### src/rtl/inst_fetch_pkg.sv
`default_nettype none
// ============================================================================
// Module      : inst_fetch_pkg
// Description : Shared definitions for the instruction fetch slice: bus
//               width, enable/disable levels, fetch FSM encodings and the
//               {inst, pc} buffer entry layout.
// Revision    : 1.0 - initial release
// ============================================================================
package inst_fetch_pkg;

    localparam int c_XLEN = 32;

    localparam logic c_ENABLE  = 1'b1;
    localparam logic c_DISABLE = 1'b0;

    // Fetch FSM state encodings
    typedef logic [1:0] fetch_state_t;
    localparam fetch_state_t c_S_IDLE  = 2'd0;
    localparam fetch_state_t c_S_WAIT  = 2'd1;
    localparam fetch_state_t c_S_DRAIN = 2'd2;

    // One instruction buffer entry: returned word plus the address it came from
    typedef struct packed {
        logic [c_XLEN-1:0] inst;
        logic [c_XLEN-1:0] pc;
    } fetch_entry_t;

endpackage

`default_nettype wire

### src/rtl/fetch_fifo.sv
`default_nettype none
// ============================================================================
// Module      : fetch_fifo
// Description : DEPTH-entry FIFO of {inst, pc} pairs with a single-cycle
//               flush. Head entry is presented combinationally on dout.
// Ports       : clk, rst   - clock, synchronous active-high reset
//               push, din  - write one entry
//               pop        - retire the head entry
//               flush      - discard all entries
//               dout       - head entry
//               count      - number of valid entries (0..DEPTH)
// Revision    : 1.0 - initial release
// ============================================================================
module fetch_fifo
    import inst_fetch_pkg::*;
#(
    parameter int DEPTH = 2
) (
    input  logic                        clk,
    input  logic                        rst,
    input  logic                        push,
    input  logic                        pop,
    input  logic                        flush,
    input  fetch_entry_t                din,
    output fetch_entry_t                dout,
    output logic [$clog2(DEPTH):0]      count
);

    localparam int c_PW = $clog2(DEPTH);
    localparam int c_CW = c_PW + 1;

    logic [c_PW-1:0] r_wr_ptr;
    logic [c_PW-1:0] r_rd_ptr;
    logic [c_CW-1:0] r_count;
    fetch_entry_t    r_mem [DEPTH];

    // DEPTH is a power of two, so the natural pointer rollover is modulo DEPTH.
    always_ff @(posedge clk) begin
        if (rst || flush) begin
            r_wr_ptr <= '0;
            r_rd_ptr <= '0;
            r_count  <= '0;
        end else begin
            if (push) r_wr_ptr <= r_wr_ptr + c_PW'(1);
            if (pop)  r_rd_ptr <= r_rd_ptr + c_PW'(1);
            case ({push, pop})
                2'b10:   r_count <= r_count + c_CW'(1);
                2'b01:   r_count <= r_count - c_CW'(1);
                default: r_count <= r_count;
            endcase
        end
    end

    // Storage carries no reset; entries are only visible through count.
    always_ff @(posedge clk) begin
        if (push && !flush) r_mem[r_wr_ptr] <= din;
    end

    assign dout  = r_mem[r_rd_ptr];
    assign count = r_count;

endmodule

`default_nettype wire

### src/rtl/inst_fetch.sv
`default_nettype none
// ============================================================================
// Module      : inst_fetch
// Description : Instruction fetch unit. Issues one outstanding request at a
//               time to the memory instruction port, buffers returned words
//               with their PC, and hands them to the decoder. Redirects flush
//               the buffer and retarget the PC; a response already in flight
//               at redirect time is discarded (DRAIN state).
// Ports       : clk, rst              - clock, synchronous active-high reset
//               instFree              - memory can accept a request
//               instEn, instAddr      - fetch request pulse and address
//               instOutEn, inst       - memory response pulse and word
//               jumpEn, jumpAddr      - redirect from branch/execute stage
//               stall                 - decoder back-pressure
//               instValid, instOut,   - buffer head presented to decoder
//               instPC
// Revision    : 1.0 - initial release
// ============================================================================
module inst_fetch
    import inst_fetch_pkg::*;
#(
    parameter int              DEPTH    = 2,
    parameter logic [31:0]     RESET_PC = 32'h0000_0000
) (
    input  logic               clk,
    input  logic               rst,
    input  logic               instFree,
    input  logic               instOutEn,
    input  logic [c_XLEN-1:0]  inst,
    output logic               instEn,
    output logic [c_XLEN-1:0]  instAddr,
    input  logic               jumpEn,
    input  logic [c_XLEN-1:0]  jumpAddr,
    input  logic               stall,
    output logic               instValid,
    output logic [c_XLEN-1:0]  instOut,
    output logic [c_XLEN-1:0]  instPC
);

    localparam int                c_CW   = $clog2(DEPTH) + 1;
    localparam logic [c_CW-1:0]   c_FULL = c_CW'(DEPTH);

    fetch_state_t      r_state;
    fetch_state_t      w_next_state;
    logic [c_XLEN-1:0] r_pc;
    logic [c_XLEN-1:0] w_pc_next;
    logic [c_XLEN-1:0] w_jump_target;
    logic              w_req;
    logic              w_push;
    logic              w_pop;
    logic              w_valid;
    logic [c_CW-1:0]   w_count;
    fetch_entry_t      w_head;
    fetch_entry_t      w_din;
    logic              w_unused_jump_lsbs;

    // Targets are word aligned; the low address bits carry no information.
    assign w_jump_target      = {jumpAddr[c_XLEN-1:2], 2'b00};
    assign w_unused_jump_lsbs = ^jumpAddr[1:0];

    always_ff @(posedge clk) begin
        if (rst) begin
            r_state <= c_S_IDLE;
            r_pc    <= RESET_PC;
        end else begin
            r_state <= w_next_state;
            r_pc    <= w_pc_next;
        end
    end

    always_comb begin
        w_next_state = r_state;
        w_pc_next    = r_pc;
        w_req        = c_DISABLE;
        w_push       = c_DISABLE;

        // A redirect retargets the PC from every state.
        if (jumpEn) w_pc_next = w_jump_target;

        case (r_state)
            c_S_IDLE: begin
                if (!jumpEn && instFree && (w_count < c_FULL)) begin
                    w_req        = c_ENABLE;
                    w_next_state = c_S_WAIT;
                end
            end
            c_S_WAIT: begin
                if (jumpEn) begin
                    // A response landing with the redirect is simply dropped;
                    // otherwise it is still in flight and must be drained.
                    w_next_state = instOutEn ? c_S_IDLE : c_S_DRAIN;
                end else if (instOutEn) begin
                    w_push       = c_ENABLE;
                    w_pc_next    = r_pc + 32'd4;
                    w_next_state = c_S_IDLE;
                end
            end
            c_S_DRAIN: begin
                if (!jumpEn && instOutEn) w_next_state = c_S_IDLE;
            end
            default: w_next_state = c_S_IDLE;
        endcase
    end

    assign w_din   = '{inst: inst, pc: r_pc};
    assign w_valid = (w_count != '0) && !jumpEn && !rst;
    assign w_pop   = w_valid && !stall;

    fetch_fifo #(
        .DEPTH (DEPTH)
    ) u_fifo (
        .clk   (clk),
        .rst   (rst),
        .push  (w_push),
        .pop   (w_pop),
        .flush (jumpEn),
        .din   (w_din),
        .dout  (w_head),
        .count (w_count)
    );

    assign instEn    = w_req && !rst;
    assign instAddr  = (w_req && !rst) ? r_pc : '0;
    assign instValid = w_valid;
    assign instOut   = rst ? '0 : w_head.inst;
    assign instPC    = rst ? '0 : w_head.pc;

endmodule

`default_nettype wire

### config.mk
export PLATFORM = asap7
export DESIGN_NAME = inst_fetch
export DESIGN_NICKNAME = d
export VERILOG_FILES = /design/src/rtl/inst_fetch_pkg.sv /design/src/rtl/fetch_fifo.sv /design/src/rtl/inst_fetch.sv
export SDC_FILE = /design/constraint.sdc
export NUM_CORES = 1
export LEC_CHECK = 0
export BUFFER_PORTS_ARGS = -buffer_cell BUFx2_ASAP7_75t_R
export CAP_MARGIN = 20
export CORE_MARGIN = 0.75
export CORE_UTILIZATION = 61
export CORNER = BC
export CTS_CLUSTER_DIAMETER = 15
export DETAILED_ROUTE_END_ITERATION = 7
export PLACE_DENSITY = 0.95
export RECOVER_POWER = 100
export SYNTH_ARGS = -nofsm -noshare
export SYNTH_HDL_FRONTEND = slang
export SYNTH_SLANG_ARGS = --single-unit
### constraint.sdc
# times in ps, capacitances in fF
create_clock -name clk -period 340 [get_ports clk]
set_input_delay 0 -clock clk [delete_from_list [all_inputs] [get_ports clk]]
set_output_delay 0 -clock clk [all_outputs]
set_load 5 [all_outputs]
==> results of run 1 <==
stage by stage:
step | setup slack (ps) | hold WS, ps
floorplan | 119 | 2.63
global placement | 96.1 | 15.1
detailed placement | 94.6 | 15.3
CTS | 52.5 | -36.8
global route | 23.5 | 1.86
finish | 31.3 | 1.34
routing by layer:
metal / part of all wire, % / wire, µm / vias to the layer above / GRT usage (%)
M1: - / - / 4033 / -
M4: 13 / 449 / 215 / 3.33
M6: 0 / 0 / 2 / 0
M7: 0.028 / 1 / - / 0
M5: 5.2 / 183 / 4 / 5.41
M2: 29 / 1020 / 5863 / 32.2
M3: 53 / 1870 / 1152 / 34.3
cell usage after synthesis, drive strengths merged:
| master | instances |
|---|---|
| AND4 | 5 |
| AO32 | 11 |
| NOR3 | 2 |
| AO221 | 4 |
| XNOR2 | 7 |
| OR3 | 30 |
| AOI211 | 1 |
| OA21 | 47 |
| AND3 | 40 |
| AO21 | 70 |
| INV | 81 |
| AO22 | 8 |
| OR2 | 10 |
| AND2 | 43 |
| DFFHQN | 167 |
| OA211 | 70 |
| NAND2 | 113 |
| OR4 | 15 |
| OR5 | 12 |
| XOR2 | 6 |
| OAI21 | 9 |
| NAND3 | 2 |
| BUF | 89 |
| AO31 | 1 |
| NOR2 | 80 |
| AOI21 | 31 |
cell type report:
class | instances | area share [%]
multi-input combinational | 617 | 38.6
sequential | 167 | 30.8
timing repair buffer | 479 | 22.3
clock buffer | 20 | 2.83
inverter | 81 | 2.24
tap | 102 | 1.88
clock inverter | 12 | 1.31
where the power goes:
group          leakage, nW  internal (W)  switching [W]
clock                 5.32      0.000403       0.000338
sequential            26.3      0.000910       0.000109
combinational         66.3      0.000340       0.000277
critical path, stage by stage (launching register included):
cell and delay [ps]:
DFFHQNx1 56, AND4x1 46, NAND2x1 39, BUFx2 56, NOR2x1 18, BUFx2 23
final timing paths:
path | start | endpoint | slack (ps)
max reg2reg | r_state[1] | u_fifo.r_mem[1][38] | 49
max | u_fifo.count[1] | instAddr[0] | 31
min reg2reg | u_fifo.r_mem[0][8] | u_fifo.r_mem[0][8] | 38
min | inst[31] | u_fifo.r_mem[0][63] | 1
sequential cells by signal, summed over array words and instances (netlist names), named ones only:
name             count
r_state              2
u_fifo.r_mem       128
u_fifo.count         2
u_fifo.r_wr_ptr      1
u_fifo.r_rd_ptr      1
r_pc                32
logic make-up (layout without fill, tap and decap cells):
group           count (synthesis)  in the layout  synth area share [%]
simple gates                  352            352                  26.5
buf+inv                       170            592                  8.74
flops                         167            167                  40.5
compound gates                252            252                  22.5
xor+xnor                       13             13                  1.73
timing repair:
item | CTS | global route
hold endpoints to repair | 103 | 36
setup buffers | 0 | 0
hold buffers | 238 | 59
==> metrics, run 1 <==
Setup TNS Final 0 ps; Pins Over Slew Limit 0; Area contributors post-synth DFFHQNx1 40%, NAND2x1 8.2%, OA211x2 6.8%; Core ar. slightly below 200 µm²; synth warn 1; Sequential Area 48.7 µm²; later-pin clock latency in the skew report 65 ps; chip width 15.5 µm; CTS tree done; post-layout instance area between 150 and 200 µm²; Worst Path Max Fanout 21; clock skew between 5 and 6 ps; Mapped Nets 1024; first-pass GRT wire length between 4 and 5 mm; final setup violation count 0; Unique masters post-synth 36; total routed wirelength 3.53 mm; P per Cell Area between 15000 and 20000 nW/µm²; post-CTS resize count 0; Tightest Hold Check Type primary input to register; Top Ports 168; Mapped Cells 954; # rows just over 50; CP required approximately 340 ps; status finished, final reports clean; die height between 15 and 20 µm; initial core utilization a little over three fifths; Peak Freq 3240 MHz; final worst path period need 309 ps; Mean Syn Cell Area approximately 0.13 µm²; Filler cells approximately 630; total CTS buffers 17; CTS root buffer BUFx4; Iter 0 DRT Violations 277; Clock transition at path regs 14 ps; Setup crit end kind output pin; max-cap viol count 0; most common cell after layout, fill and taps aside BUFx2; Slew HR 44.7%; vias in the first global route 9857; R2R depth 6; commonest non-fill, non-tap cells in the layout 470 x BUFx2, 166 x DFFHQNx1, 113 x NAND2x1; total power 0.00238 W; Worst VDD drop 5290 µV; Max Buffers Root-to-Sink 2; Layout Utilization 82.1%; HPWL after DPL 1.66 mm; Total Die Area 242 µm²; Avg WL per Cell 2.39 µm; area taken by multi-input logic gates ~61 µm²; share of layout cells above drive strength 1 slightly above 50%; diode count 0; final worst path period share 90.8%; worst slew pin tran 177 ps; H-Tree Depth 4; remaining antenna violation count after routing 0; type of origin of the critical path register; fin cells approximately 1.5k; total placed cells including tap cells 1149; area leader, netlist DFFHQNx1; clk sinks 167; top cell type's share of synthesized area just over 40%; unrepaired setup endpoints after global routing false; Via density 7.62; Seq/Total Area, Yosys around two fifths; largest net degree at the start of global routing 65; Final Net Count 1433; drt drc 0; Port Buffer Count about 170; GP Congestion around 0.58; Yosys reg bits around 170; Hold Path Depth 6; vias 11.3k; DRT Pass-1 Iters 4; DP Area 130 µm²; Synth-to-Final Area Change 31.4%; Fin. Hold Viols 0; Leakage 97.9 nW; Remaining Overflow, GRT 0; Arr. time, crit path 309 ps; All-Layer GR Usage ~16%; CP Class register to output pin; Cell Area, Synth ~120 µm²
No activity file was read; power rests on OpenSTA's default activity.
==> inputs of run 2 (changes only) <==
Clock period 340 ps to 360 ps, I/O delays scaled along.
==> metrics, run 2 (synthesis gave the netlist of run 1 again) <==
CTS root buffer BUFx4; Top Ports 168 (unchanged); P per Cell Area 13900 nW/µm² (-7.3%); die height 15.5 µm (unchanged); final worst path period need 327 ps; Crit path top cell by count BUFx2; clock skew 4.29 ps (-0.967 ps); clk sinks 167 (unchanged); crit-path cells INVx1 -> AND4x1 -> AND2x2 -> BUFx2 -> NOR2x1 -> AO21x1 -> BUFx2; GRT M2 Usage 33.1% (+0.90 points); Core ar. 193 µm² (unchanged); Hold Path Depth 7 (+1); final setup violation count 0 (unchanged); All-Layer GR Usage 15.6% (+0.065 points); reg-to-reg critical path startpoint r_state[0]; total CTS buffers 17 (unchanged); CTS tree done; most common cell after layout, fill and taps aside BUFx2; Largest Register u_fifo.r_mem; HPWL after DPL 1.66 mm (-0.35%); unrepaired setup endpoints after global routing false; Synth-to-Final Area Change 31.9%; diode count 0 (unchanged); Avg WL per Cell 2.37 µm (-0.86%); cell-internal power 0.00151 W (-8.4%); drt drc 0 (unchanged); worst setup margin 32.8 ps (+1.46 ps); Tightest Hold Check Type primary input to register; Worst VDD drop 6150 µV (+16%); vias 11.2k (-0.85%); share of layout cells above drive strength 1 51.2% (+0.14 points); total routed wirelength 3.51 mm (-0.45%); vias in the first global route 9969 (+1.1%); GP Congestion 0.580 (-0.38%); H-Tree Depth 4 (unchanged); largest net degree at the start of global routing 52 (-20%); first-pass GRT wire length 4.93 mm (+1.3%); CP required 419 ps (+79 ps); Reg power frac 43.5% (+0.6 points); Iter 0 DRT Violations 323 (+17%); commonest non-fill, non-tap cells in the layout 479 x BUFx2, 166 x DFFHQNx1, 113 x NAND2x1; Total Die Area 242 µm² (unchanged); Max Buffers Root-to-Sink 2 (unchanged); chip width 15.5 µm (unchanged); max reg flops 128 (unchanged); Setup TNS Final 0 ps (unchanged); clock share of power 30.0% (-1.2 points); slowest CP cell AND4x1; # rows 51 (unchanged); max-cap viol count 0 (unchanged); most used routing layer M3; later-pin clock latency in the skew report 64 ps (about the same); reg-to-reg slack, setup 33 ps (-16 ps); Clock transition at path regs 14 ps (about the same); worst hold start jumpAddr[3]; Fin Hold WS -0.146 ps (-1.49 ps); Comb pwr share 26.5% (+0.5 points); total power 0.00221 W (-7.0%); failing checks hold timing; Worst R2R End u_fifo.r_mem[0][36]; M3 global-route usage 34.7% (+0.38 points); Regs by FF count u_fifo.r_mem x128, r_pc x32; Peak Freq 3060 MHz; net switching power 0.000697 W (-3.7%); final worst path period share roughly nine tenths; Pins Over Slew Limit 0 (unchanged); DRT Pass-1 Iters 4 (unchanged); Layout Utilization 82.4% (+0.28 points); Filler cells 602 (-3.7%); Arr. time, crit path 386 ps (+77 ps); initial core utilization 62.5% (unchanged); Remaining Overflow, GRT 0 (unchanged); Via density 7.53 (-1.3%); post-CTS resize count 0 (unchanged); Sw Ratio 31.5% (+1.1 points); status finished, violations left; worst slew pin tran 147 ps (-30.3 ps); grt M4 use 3.52% (+0.19 points); Leakage 97.4 nW (-0.50%); Hold EP r_pc[3]; Fin. Hold Viols 1 (+1); Largest stage delay, worst path 79 ps (+22 ps); Slew HR 54.2% (+9.5 points); CP Class register to register; Worst Path Max Fanout 38 (+81%); type of origin of the critical path register; worst slack, placed 91.0 ps (-3.67 ps); remaining antenna violation count after routing 0 (unchanged); R2R depth 7 (+1); Setup crit end kind register; Port Buffer Count 165 (unchanged); Final Net Count 1439 (+0.42%)
==> run 2: changes by cell type in the layout (fill, tap and decap cells not counted), sizes merged <==
cell     previous run  this run
INV                89        88
BUF               499       503
CKINVDC             4         7
==> run 2: repair_timing <==
action,CTS,global route
setup buffers,0,0
endpoints found under the setup margin,0,0
endpoints found under the hold margin,103,36
hold buffers,238,63
==> run 2: worst max path at each step <==
| stage | start | endpoint |
|---|---|---|
| after CTS | u_fifo.count[1] | instAddr[8] |
| after detailed placement | r_state[1] | u_fifo.r_mem[1][57] |
| after floorplan | r_pc[12] | r_pc[20] |
| after global placement | r_state[1] | u_fifo.r_mem[1][35] |
| final | r_state[0] | u_fifo.r_mem[0][36] |
| after global routing | r_state[0] | u_fifo.r_mem[0][32] |
==> run 2: metal layers <==
layer / wire (µm) / up-vias
M6: 0 / 2
M5: 145 / 4
M2: 1010 / 5755
M3: 1880 / 1153
M7: 1 / -
M4: 474 / 214
M1: - / 4045
==> run 2: through the flow <==
stage | hold WS, ps | cells | instance area [µm²]
2_1_floorplan | 2.63 | 954 | 120
3_3_place_gp | 15.0 | 1151 | 130
3_5_place_dp | 15.4 | 1151 | 130
4_1_cts | -36.9 | 1421 | 154
5_1_grt | 0.303 | 1484 | 159
6_report | -0.146 | 1484 | 159
==> run 2: final cells by class <==
type | instances | area, µm² | area share [%]
Clock buffer | 18 | 3.81 | 2.40
Clock inverter | 14 | 3.00 | 1.89
Inverter | 81 | 3.54 | 2.23
Multi-Input combinational cell | 617 | 61.1 | 38.5
Sequential cell | 167 | 48.7 | 30.7
Tap cell | 102 | 2.97 | 1.88
Timing Repair Buffer | 485 | 35.5 | 22.4
==> run 2: power by group through the flow <==
stage / clock network (W) / logic (W) / registers (W)
after global routing: 0.000682 / 0.000603 / 0.000967
after CTS: 0.000653 / 0.000547 / 0.000956
after floorplan: 0 / 0.000378 / 0.000958
final: 0.000664 / 0.000586 / 0.000962
after detailed placement: 0 / 0.000453 / 0.000977
after global placement: 0 / 0.000447 / 0.000975
==> run 2: worst max-delay path: cells and delay by family (launching register included) <==
kind                   cells  cell delay (ps)
AOI/OAI and AO/OA          1               21
buffers and inverters      3               94
DFF                        1               56
and+or+nand+nor            3              130
